$ cat config.mk
export PLATFORM = ihp-sg13g2
export DESIGN_NAME = user_stream_fifo
export DESIGN_NICKNAME = d
export VERILOG_FILES = /design/src/rtl/user_stream_fifo.sv
export SDC_FILE = /design/constraint.sdc
export NUM_CORES = 1
export LEC_CHECK = 0
export BUFFER_PORTS_ARGS = -buffer_cell sg13g2_buf_4
export CAP_MARGIN = 15
export CORE_MARGIN = 18
export CORE_UTILIZATION = 44
export DETAILED_ROUTE_END_ITERATION = 8
export GPL_ROUTABILITY_DRIVEN = 0
export PLACE_DENSITY_LB_ADDON = 0.3
export SYNTH_ARGS = -nofsm -noshare
export SYNTH_HDL_FRONTEND = slang
export SYNTH_SLANG_ARGS = --single-unit
$ cat constraint.sdc
create_clock -name clk_user -period 2.8 [get_ports clk_user]
set_clock_uncertainty 0.05 [all_clocks]
set_input_delay 0.28 -clock clk_user [delete_from_list [all_inputs] [get_ports clk_user]]
set_output_delay 0.28 -clock clk_user [all_outputs]
set_load 0.02 [all_outputs]
$ cat src/rtl/user_stream_fifo.sv
// user_stream_fifo: single-clock stream FIFO between a leaf user output and an operator input,
// with occupancy count and a high-water mark.
module user_stream_fifo #(
    parameter int PAYLOAD_BITS = 32,
    parameter int DEPTH_BITS   = 4
) (
    input  logic                    clk_user,
    input  logic                    reset,
    input  logic [PAYLOAD_BITS-1:0] din,
    input  logic                    din_vld,
    output logic                    din_ack,
    output logic [PAYLOAD_BITS-1:0] dout,
    output logic                    dout_vld,
    input  logic                    dout_ack,
    output logic [DEPTH_BITS:0]     count,
    output logic [DEPTH_BITS:0]     max_count
);
    localparam int DEPTH = 1 << DEPTH_BITS;

    logic [PAYLOAD_BITS-1:0] mem_q [DEPTH];
    logic [DEPTH_BITS-1:0]   wr_ptr_q, wr_ptr_d, rd_ptr_q, rd_ptr_d;
    logic [DEPTH_BITS:0]     count_q, count_d, max_q, max_d;
    logic                    push, pop;

    // count never exceeds DEPTH, so its MSB alone flags full
    assign din_ack   = din_vld && !count_q[DEPTH_BITS] && !reset;
    assign dout_vld  = count_q != '0;
    assign dout      = mem_q[rd_ptr_q];
    assign count     = count_q;
    assign max_count = max_q;
    assign push      = din_ack;
    assign pop       = dout_vld && dout_ack;

    always_comb begin
        wr_ptr_d = push ? wr_ptr_q + DEPTH_BITS'(1) : wr_ptr_q;
        rd_ptr_d = pop ? rd_ptr_q + DEPTH_BITS'(1) : rd_ptr_q;
        count_d  = count_q + (DEPTH_BITS+1)'(push) - (DEPTH_BITS+1)'(pop);
        max_d    = count_d > max_q ? count_d : max_q;
    end

    always_ff @(posedge clk_user) begin
        if (reset) begin
            wr_ptr_q <= '0;
            rd_ptr_q <= '0;
            count_q  <= '0;
            max_q    <= '0;
        end else begin
            wr_ptr_q <= wr_ptr_d;
            rd_ptr_q <= rd_ptr_d;
            count_q  <= count_d;
            max_q    <= max_d;
        end
    end

    always_ff @(posedge clk_user) begin
        if (push) mem_q[wr_ptr_q] <= din;
    end
endmodule

==> results.json, run 1 <==
{
  "status": "finished with violations",
  "violations": "fanout limit",
  "drv_fanout": 1,
  "synth_area_leader_cell": "sg13g2_dfrbpq_1",
  "hold_buffers": 0,
  "timing.critical_path.arrival_ps": 2570,
  "fin_crit_ps": 2400,
  "hold_viol_final": 0,
  "global_route.peak_usage_layer": "Metal2",
  "synth-xor-area-share_pct": 0.291,
  "multi_input_comb_area_um2": 16800,
  "detailedPlacementHpwl_um": 59500,
  "cts.path.max_buffers": 3,
  "cp_cell_sequence": "dlygate4sd3_1, buf_4, nand2b_2, nor2_1, nand2_1, nor4_1, buf_1, buf_1, mux2_1",
  "synthesis.area_um2": 44900,
  "postSynth.topFlopCell": "sg13g2_dfrbpq_1",
  "drt.antenna.violating_nets": 0,
  "number_of_antenna_violations_at_the_first_check_in_global_routing": 0,
  "num_tap_cells": 0,
  "startpoint_of_the_tightest_hold_check_path": "din[13]",
  "r2r_slack_ps": 720,
  "final_min_period_over_clock_period_pct": 85.9,
  "synth_mux_area_share_pct": 34.3,
  "drt_iter0_drc": 414,
  "initial_core_util_pct": 44.3,
  "max-vdd-ir-drop_uv": 3960,
  "power.density_nw_per_um2": 362,
  "synth.area.top_cells": "sg13g2_dfrbpq_1 (58%), sg13g2_mux2_1 (21%), sg13g2_mux4_1 (14%)",
  "post-route-util_pct": 53.5,
  "startpoint_type": "input port",
  "num_io_pins": 80,
  "final_nets": 2313,
  "fraction_of_layout_instances_using_a_drive_strength_above_1_pct": 9.79,
  "postSynthRegisterBits": 534,
  "min_to": "mem_q[14][13]$_DFFE_PP_",
  "num-fill-cells": 5043,
  "critical_path.reg2reg.startpoint": "count[4]$_SDFF_PP0_",
  "leakage_nw": 3350,
  "ff2ff_path_depth": 6,
  "worst-endpoint-required_ps": 2960,
  "maxCapViolations": 0,
  "wire_length_of_the_first_global_routing_pass_um": 121000,
  "htreeDepth": 4,
  "final-seq-area_um2": 26200,
  "clock_latency_on_the_worst_skew_pair_ps": 340,
  "use_metal2_pct": 20.1,
  "port_buffers": 79,
  "syn-instance-count": 1546,
  "timing_max_transition_violations_final": 0,
  "grt_max_degree": 17,
  "worstHoldPathType": "in2reg",
  "wire_per_inst_um": 35.3,
  "setup_repair_after_global_routing_missed_its_margin": "no",
  "timing.hold.worst_path_depth": 2,
  "synth_cell_type_count": 34,
  "cts_clock_pin_slew_for_the_worst_setup_and_hold_paths_ps": 20,
  "grt_util_all_layers_pct": 8.38,
  "crit_slowest_cell": "sg13g2_dlygate4sd3_1",
  "first_global_vias": 15491,
  "setup-tns-final_ps": 0,
  "critPathMaxFanout": 8,
  "slew_margin_rel_pct": 75.9,
  "postCtsResizedCells": 0,
  "route.detailed.drc": 0,
  "dieArea_um2": 126000,
  "worst-setup-path-type": "in2reg",
  "die_h_um": 356,
  "grt_remaining_overflow": 0,
  "max_slew.worst_pin.slew_ps": 604,
  "yosys_warnings": 1,
  "synth-compound-area-share_pct": 0.787,
  "num_rows": 84,
  "routed_via_density": 6.01,
  "number_of_buffers_created_by_cts": 84,
  "clk_root_buffer_cell": "sg13g2_buf_16",
  "synth_simple_gate_area_share_pct": 1.98,
  "critPathMaxStageDelay_ps": 370,
  "drt_wl_total_um": 80800,
  "worst_hold_slack_ps": 94.9,
  "critPathCaptureType": "flip-flop",
  "firstDrtPassIters": 4,
  "synth_top_area_share_pct": 58.2,
  "critical_path.reg2reg.endpoint": "mem_q[9][22]$_DFFE_PP_",
  "timing.final.setup_violations": 0,
  "cts_setup_buffers": 0,
  "main_combinational_cell_family_by_area_after_synthesis": "multiplexers",
  "antenna-diode-count": 0,
  "grt.metal3_usage_pct": 14.0,
  "route.vias.total": 13768,
  "grt_util_metal4_pct": 0,
  "cts_tree": "built",
  "core_um2": 101000,
  "floorplan.die.width_um": 356,
  "fmax_mhz": 416,
  "synth.yosys.seq_area_share_pct": 58.2,
  "timing.critical_path.mode_cell": "sg13g2_buf_1",
  "cts_sinks": 534,
  "synthesis.area_per_instance_um2": 29.1,
  "area.growth.synth_to_final_pct": 20.8
}
cells in the mapped netlist, types with 6 or more instances:
| cell | instances |
|---|---|
| sg13g2_dfrbpq_1 | 534 |
| sg13g2_mux2_1 | 513 |
| sg13g2_mux4_1 | 160 |
| sg13g2_buf_1 | 122 |
| sg13g2_buf_2 | 38 |
| sg13g2_nor2_1 | 23 |
| sg13g2_buf_8 | 22 |
| sg13g2_nand2_1 | 14 |
| sg13g2_buf_4 | 11 |
| sg13g2_inv_1 | 11 |
| sg13g2_o21ai_1 | 11 |
| sg13g2_a21oi_1 | 9 |
| sg13g2_a221oi_1 | 8 |
| sg13g2_nand4_1 | 7 |
| sg13g2_and2_1 | 6 |
| sg13g2_nor2b_1 | 6 |
critical path, delay by kind of cell:
family	cells	cell delay (ps)
multiplexers	1	250
buffers and inverters	4	1010
AND/OR/NAND/NOR	4	1010
metal layers:
metal	vias to the layer above	routed length (um)	part of all wire, %
Metal2	6429	42900	53
Metal4	0	767	0.95
Metal3	91	37200	46
Metal5	-	0	0
Metal1	7248	-	-
cell families after synthesis:
kind of cell,after synthesis
XOR/XNOR,9
flip-flops,534
buffers and inverters,204
AND/OR/NAND/NOR,92
AO/OA/AOI/OAI,33
multiplexers,673
other,1
cells in the final DEF, fill, tap and decap left out, types with 3 or more instances in the layout:
cell / instances
sg13g2_inv_1: 11
sg13g2_nand2b_1: 4
sg13g2_and2_1: 6
sg13g2_nor3_1: 4
sg13g2_xor2_1: 4
sg13g2_nand3b_1: 5
sg13g2_tiehi: 534
sg13g2_a21oi_1: 9
sg13g2_a22oi_1: 4
sg13g2_xnor2_1: 5
sg13g2_dfrbpq_1: 534
sg13g2_nand2_1: 14
sg13g2_mux2_1: 513
sg13g2_buf_1: 176
sg13g2_o21ai_1: 11
sg13g2_buf_16: 97
sg13g2_a221oi_1: 8
sg13g2_nand4_1: 7
sg13g2_nor2b_1: 6
sg13g2_and3_1: 3
sg13g2_buf_2: 35
sg13g2_nor4_2: 3
sg13g2_nand3_1: 4
sg13g2_dlygate4sd3_1: 10
sg13g2_nor4_1: 4
sg13g2_buf_4: 83
sg13g2_mux4_1: 160
sg13g2_nor2_1: 23
sequential cells by signal, summed over array words and instances (netlist names), named ones only:
| name | cells |
|---|---|
| mem_q | 512 |
| count | 5 |
| max_count | 5 |
| rd_ptr_q | 4 |
| wr_ptr_q | 4 |
cell type report:
type / instances / share of cell area (%)
clock inverters: 1 / 0.0134
tie cells: 534 / 7.14
flip-flops and latches: 534 / 48.2
clock buffers: 97 / 8.11
multi-input cells: 807 / 30.9
repair buffers: 305 / 5.50
inverters: 11 / 0.110
how the worst max path moves through the flow:
stage               startpoint                endpoint  depth (start not counted)
global route             reset  mem_q[9][22]$_DFFE_PP_                          9
global placement         reset  mem_q[9][22]$_DFFE_PP_                          8
CTS                  flip-flop                dout[23]                          5
floorplan            flip-flop                 dout[0]                          5
finish                   reset  mem_q[9][22]$_DFFE_PP_                          9
detailed placement       reset  mem_q[9][22]$_DFFE_PP_                          8
where the power goes:
part           total (mW)  switching (mW)  internal (mW)
clock network        7.41            2.38           5.02
logic                1.19           0.508          0.677
registers            11.1           0.156           10.9
total                19.7            3.04           16.6
metrics by stage:
step	cells	area (um2)	power (mW)	worst slack, ps
3_3_place_gp	2181	49700	12.3	470
6_report	2289	54300	19.7	396
4_1_cts	2279	54100	19.7	395
5_1_grt	2289	54300	20.1	226
2_1_floorplan	2079	48800	11.9	1240
3_5_place_dp	2181	49700	12.3	377
(Power assumes the default switching activity.)
==> inputs of run 2 (changes only) <==
--- a/config.mk
+++ b/config.mk
@@ -5,6 +5,7 @@
 export SDC_FILE = /design/constraint.sdc
 export NUM_CORES = 1
 export LEC_CHECK = 0
+export ABC_AREA = 1
 export BUFFER_PORTS_ARGS = -buffer_cell sg13g2_buf_4
 export CAP_MARGIN = 15
 export CORE_MARGIN = 18
==> run 2 against run 1 <==
  * Hold slack got worse by 30 ps
  * Maximum frequency fell by 0.74%
  * Clock power barely moved
  * Highest routed layer unchanged
  * Sequential cell count did not move
  * The run still ends with fanout limit unresolved
  * Sequential power barely moved
  * Synthesized cell count rose by 93%
  * Critical path depth rose by 2
  * Register-to-register slack improved by 140 ps
  * Setup slack got worse by 18 ps
  * Total power rose by 9.2%
  * Global-route usage rose by 1.1 points
  * Largest power group unchanged
  * Cell count rose by 67%
==> results.json, run 2 <==
{
  "status": "finished with violations",
  "violations": "fanout limit",
  "crit_slowest_cell": "sg13g2_dfrbpq_1",
  "num-fill-cells": 5784,
  "detailedPlacementHpwl_um": 71200,
  "antenna-diode-count": 0,
  "hold_viol_final": 0,
  "fmax_mhz": 413,
  "startpoint_type": "flip-flop",
  "number_of_buffers_created_by_cts": 84,
  "port_buffers": 79,
  "worst_hold_slack_ps": 65.2,
  "timing.critical_path.arrival_ps": 2090,
  "worst-endpoint-required_ps": 2470,
  "synth_area_leader_cell": "sg13g2_dfrbpq_1",
  "setup-tns-final_ps": 0,
  "timing_max_transition_violations_final": 0,
  "syn-instance-count": 2985,
  "num_rows": 85,
  "fin_crit_ps": 2420,
  "dieArea_um2": 129000,
  "final_nets": 3849,
  "critPathCaptureType": "primary output",
  "initial_core_util_pct": 44.4,
  "htreeDepth": 4,
  "final_min_period_over_clock_period_pct": 86.5,
  "num_tap_cells": 0,
  "slew_margin_rel_pct": 82.1,
  "critical_path.reg2reg.startpoint": "count[4]$_SDFF_PP0_",
  "synth.area.top_cells": "sg13g2_dfrbpq_1 (57%), sg13g2_o21ai_1 (13%), sg13g2_nand2_1 (10%)",
  "maxCapViolations": 0,
  "number_of_antenna_violations_at_the_first_check_in_global_routing": 0,
  "drt_iter0_drc": 979,
  "synthesis.area_per_instance_um2": 15.4,
  "cts_tree": "built",
  "postSynth.topFlopCell": "sg13g2_dfrbpq_1",
  "clock_latency_on_the_worst_skew_pair_ps": 320,
  "cts_setup_buffers": 0,
  "worstHoldPathType": "in2reg",
  "yosys_warnings": 1,
  "synth.yosys.seq_area_share_pct": 56.9,
  "first_global_vias": 21470,
  "postCtsResizedCells": 0,
  "floorplan.die.width_um": 359,
  "startpoint_of_the_tightest_hold_check_path": "din[27]",
  "cts.path.max_buffers": 3,
  "postSynthRegisterBits": 534,
  "routed_via_density": 5.58,
  "grt_max_degree": 17,
  "critPathMaxStageDelay_ps": 230,
  "r2r_slack_ps": 860,
  "route.detailed.drc": 0,
  "clk_root_buffer_cell": "sg13g2_buf_16",
  "timing.hold.worst_path_depth": 3,
  "hold_buffers": 1,
  "synthesis.area_um2": 46000,
  "largest_reg_flops": 512,
  "synth_commonest_cells": "sg13g2_o21ai_1 (677), sg13g2_nand2_1 (645), sg13g2_dfrbpq_1 (534), sg13g2_nand3_1 (256), sg13g2_buf_1 (254)",
  "setup_repair_after_global_routing_missed_its_margin": "no",
  "timing.final.setup_violations": 0,
  "max_slew.worst_pin.slew_ps": 448,
  "area.growth.synth_to_final_pct": 22.7,
  "drv_fanout": 1,
  "cts_clock_pin_slew_for_the_worst_setup_and_hold_paths_ps": 20,
  "synth_cell_type_count": 24,
  "cts_sinks": 534,
  "route.vias.total": 21325,
  "mostFrequentLayoutCells": "sg13g2_o21ai_1 (677), sg13g2_nand2_1 (645), sg13g2_dfrbpq_1 (534), sg13g2_tiehi (534), sg13g2_buf_1 (354)",
  "core_um2": 104000,
  "wire_per_inst_um": 24.7,
  "cp_cell_sequence": "buf_2, buf_1, buf_1, buf_1, buf_1, a21oi_1, o21ai_1, nand3_1, nand3_1, nand2_1, buf_4",
  "timing.critical_path.mode_cell": "sg13g2_buf_1",
  "power.density_nw_per_um2": 380,
  "drt.antenna.violating_nets": 0,
  "yosysMostFrequentCell": "sg13g2_o21ai_1",
  "leakage_nw": 3250,
  "registers.top_by_ff_count": "mem_q",
  "final_common_cell": "sg13g2_o21ai_1",
  "synth_top_area_share_pct": 56.9,
  "die_h_um": 359,
  "ff2ff_path_depth": 9,
  "firstDrtPassIters": 5,
  "max-vdd-ir-drop_uv": 10700,
  "worst-setup-path-type": "reg2out",
  "num_io_pins": 80,
  "critPathMaxFanout": 8,
  "grt_remaining_overflow": 0,
  "wire_length_of_the_first_global_routing_pass_um": 145000,
  "grt_util_all_layers_pct": 9.48,
  "drt_wl_total_um": 94500,
  "fraction_of_layout_instances_using_a_drive_strength_above_1_pct": 5.86
}
run 2: final cells by class:
| type | instances | area [um2] | share of cell area, % |
|---|---|---|---|
| Sequential cell | 534 | 26200 | 46.4 |
| Multi-Input combinational cell | 1957 | 16600 | 29.4 |
| Clock buffer | 97 | 4400 | 7.80 |
| Timing Repair Buffer | 470 | 4130 | 7.32 |
| Tie cell | 534 | 3880 | 6.87 |
| Inverter | 232 | 1260 | 2.24 |
| Clock inverter | 1 | 7.26 | 0.0129 |
run 2: metrics by stage:
step | setup WS (ps) | instances | utilization, % | power (mW) | instance area [um2]
2_1_floorplan | 1060 | 3518 | - | 13.0 | 49800
3_3_place_gp | 769 | 3723 | 50.1 | 14.1 | 51900
3_5_place_dp | 681 | 3723 | 50.1 | 14.1 | 51900
4_1_cts | 306 | 3822 | 54.4 | 21.5 | 56400
5_1_grt | 176 | 3825 | 54.4 | 22.1 | 56400
6_report | 378 | 3825 | 54.4 | 21.5 | 56400
run 2: critical path: cells and delay by family, from the launching register on:
family | cells | cell delay [ps]
buffers and inverters | 6 | 1060
flip-flops | 1 | 230
AND/OR/NAND/NOR | 3 | 300
AO/OA/AOI/OAI | 2 | 170
run 2: power breakdown:
group / internal, mW / switching (mW) / total (mW)
Combinational: 1.07 / 1.77 / 2.85
Clock: 5.02 / 2.40 / 7.43
Sequential: 11.0 / 0.198 / 11.2
run 2: routing by layer:
layer	global-route usage (%)	wire, um	vias to the layer above
Metal1	-	-	11410
Metal2	21.9	47900	9638
Metal3	16.5	44900	277
Metal4	0.0229	1660	0
Metal5	0	0	-
run 2: logic make-up after synthesis:
group | share of synthesized area (%)
and+or+nand+nor | 18.3
AOI/OAI and AO/OA | 17.7
DFF | 56.9
buffers and inverters | 6.99
xor gates and xnor gates | 0.126
other | 0.0158
run 2: path summary, 6_finish.rpt:
check | end
max reg2reg | mem_q[11][17]$_DFFE_PP_
max | dout[0]
min reg2reg | flip-flop
min | mem_q[15][27]$_DFFE_PP_
==> inputs of run 3 (changes only) <==
--- a/config.mk
+++ b/config.mk
@@ -5,7 +5,6 @@
 export SDC_FILE = /design/constraint.sdc
 export NUM_CORES = 1
 export LEC_CHECK = 0
-export ABC_AREA = 1
 export BUFFER_PORTS_ARGS = -buffer_cell sg13g2_buf_4
 export CAP_MARGIN = 15
 export CORE_MARGIN = 18
==> constraint.sdc (replaced) <==
create_clock -name clk_user -period 2.6 [get_ports clk_user]
set_clock_uncertainty 0.05 [all_clocks]
set_input_delay 0.26 -clock clk_user [delete_from_list [all_inputs] [get_ports clk_user]]
set_output_delay 0.26 -clock clk_user [all_outputs]
set_load 0.1 [all_outputs]
==> run 3 against run 2 <==
  * The flow still finishes with violations (fanout limit)
  * Combinational power decreased by 42%
  * Setup slack got worse by 120 ps
  * Hold slack better by 8.1 ps
  * Via count fell by 35%
  * Sequential cell count stayed put
  * Utilization decreased by 0.82 points
==> results.json, run 3 (synthesized netlist as in run 1, its figures left out) <==
{
  "status": "finished with violations",
  "violations": "fanout limit",
  "setup-tns-final_ps": 0,
  "drt_iter0_drc": 533,
  "ff2ff_path_depth": 6,
  "first_global_vias": 15336,
  "antenna-diode-count": 0,
  "setup_repair_after_global_routing_missed_its_margin": "no",
  "mostFrequentLayoutCells": "sg13g2_dfrbpq_1 (534), sg13g2_tiehi (534), sg13g2_mux2_1 (513), sg13g2_buf_1 (181), sg13g2_mux4_1 (160)",
  "power.total_mw": 21.5,
  "clk_root_buffer_cell": "sg13g2_buf_16",
  "drt.antenna.violating_nets": 0,
  "cts_sinks": 534,
  "worstHoldPathType": "in2reg",
  "route.vias.total": 13838,
  "area.growth.synth_to_final_pct": 21.0,
  "slew_margin_rel_pct": 81.2,
  "clockPowerShare_pct": 37.0,
  "cts.path.max_buffers": 3,
  "max-vdd-ir-drop_uv": 5980,
  "core_um2": 101000,
  "startpoint_type": "flip-flop",
  "firstDrtPassIters": 4,
  "largest_reg_flops": 512,
  "comb_power_share_pct": 7.7,
  "critPathMaxFanout": 8,
  "worst-setup-path-type": "reg2out",
  "drv_fanout": 1,
  "grt_util_all_layers_pct": 8.32,
  "detailedPlacementHpwl_um": 58900,
  "die_h_um": 356,
  "wire_per_inst_um": 34.9,
  "timing.hold.worst_path_depth": 2,
  "num_tap_cells": 0,
  "startpoint_of_the_tightest_hold_check_path": "din[8]",
  "cts_tree": "built",
  "drt_wl_total_um": 80100,
  "switching_power_mw": 3.64,
  "postCtsResizedCells": 0,
  "leakage_nw": 3350,
  "number_of_buffers_created_by_cts": 84,
  "min_to": "mem_q[0][8]$_DFFE_PP_",
  "hold_viol_final": 0,
  "dieArea_um2": 126000,
  "maxCapViolations": 0,
  "port_buffers": 79,
  "max_slew.worst_pin.slew_ps": 471,
  "grt_max_degree": 17,
  "initial_core_util_pct": 44.3,
  "critical_path.reg2reg.endpoint": "mem_q[1][9]$_DFFE_PP_",
  "htreeDepth": 4,
  "number_of_antenna_violations_at_the_first_check_in_global_routing": 0,
  "num_io_pins": 80,
  "pre_cts_slack_ps": 337,
  "wire_length_of_the_first_global_routing_pass_um": 120000,
  "cts_clock_pin_slew_for_the_worst_setup_and_hold_paths_ps": 20,
  "routed_via_density": 6.04,
  "timing_max_transition_violations_final": 0,
  "grt_remaining_overflow": 0,
  "power.density_nw_per_um2": 396,
  "fmax_mhz": 427,
  "switching_share_pct": 16.9,
  "r2r_slack_ps": 590,
  "critPathCaptureType": "primary output",
  "worst_slack_ps": 258,
  "seq_power_share_pct": 55.3,
  "power_report.internal_total_mw": 17.9,
  "registers.top_by_ff_count": "mem_q",
  "timing.critical_path.arrival_ps": 2030,
  "final_min_period_over_clock_period_pct": 90.1,
  "fin_crit_ps": 2340,
  "fraction_of_layout_instances_using_a_drive_strength_above_1_pct": 9.55,
  "route.detailed.drc": 0,
  "clock_latency_on_the_worst_skew_pair_ps": 330,
  "worst-endpoint-required_ps": 2290,
  "timing.final.setup_violations": 0,
  "num_rows": 84,
  "final_nets": 2316,
  "critical_path.reg2reg.startpoint": "count[4]$_SDFF_PP0_",
  "floorplan.die.width_um": 356
}
run 3: repair_timing:
action	4_1_cts	5_1_grt
hold buffers	1	12
endpoints found under the hold margin	2	19
setup buffers	0	0
run 3: how the worst max path moves through the flow:
| stage | startpoint | to | slack (ps) | cells after the start |
|---|---|---|---|---|
| global route | flip-flop | dout[20] | 50 | 5 |
| floorplan | count[4]$_SDFF_PP0_ | flip-flop | 680 | 9 |
| CTS | flip-flop | dout[20] | 140 | 5 |
| detailed placement | reset | mem_q[1][9]$_DFFE_PP_ | 340 | 8 |
| global placement | reset | mem_q[1][2]$_DFFE_PP_ | 410 | 8 |
| finish | flip-flop | dout[23] | 260 | 5 |
run 3: per-stage QoR:
step / hold WS, ps / utilization (%) / instance area [um2] / instances
detailed placement: 259 / 49.1 / 49700 / 2181
global route: 0.0860 / 53.6 / 54300 / 2292
CTS: 5.13 / 53.4 / 54200 / 2280
floorplan: 249 / - / 48800 / 2079
global placement: 258 / 49.1 / 49700 / 2181
finish: 73.3 / 53.6 / 54300 / 2292
run 3: area by class of cell:
type | instances | area [um2]
clock buffer | 97 | 4400
inverter | 11 | 59.9
multi-input combinational | 807 | 16800
clock inverter | 1 | 7.26
tie | 534 | 3880
fill | 5034 | 47000
timing repair buffer | 308 | 3060
sequential | 534 | 26200
run 3: worst max-delay path, stage by stage (launching register included):
cell and delay (ps):
sg13g2_dfrbpq_1 300, sg13g2_buf_1 290, sg13g2_buf_1 370, sg13g2_mux4_1 320, sg13g2_mux4_1 240, sg13g2_buf_4 160
run 3: power by group through the flow:
| stage | logic (mW) | clock network, mW | registers, mW |
|---|---|---|---|
| 2_1_floorplan | 1.26 | 0 | 11.9 |
| 3_3_place_gp | 1.63 | 0 | 12.0 |
| 3_5_place_dp | 1.64 | 0 | 12.0 |
| 4_1_cts | 1.65 | 8.05 | 11.9 |
| 5_1_grt | 1.77 | 8.35 | 11.9 |
| 6_report | 1.66 | 7.98 | 11.9 |
run 3: routing by layer:
metal   track usage, %  part of all wire (%)  routed length, um  up-vias
Metal2            19.8                    53              42200     6447
Metal5               0                     0                  0        -
Metal1               -                     -                  -     7243
Metal3            13.9                    46              36900      148
Metal4           0.117                   1.3               1070        0
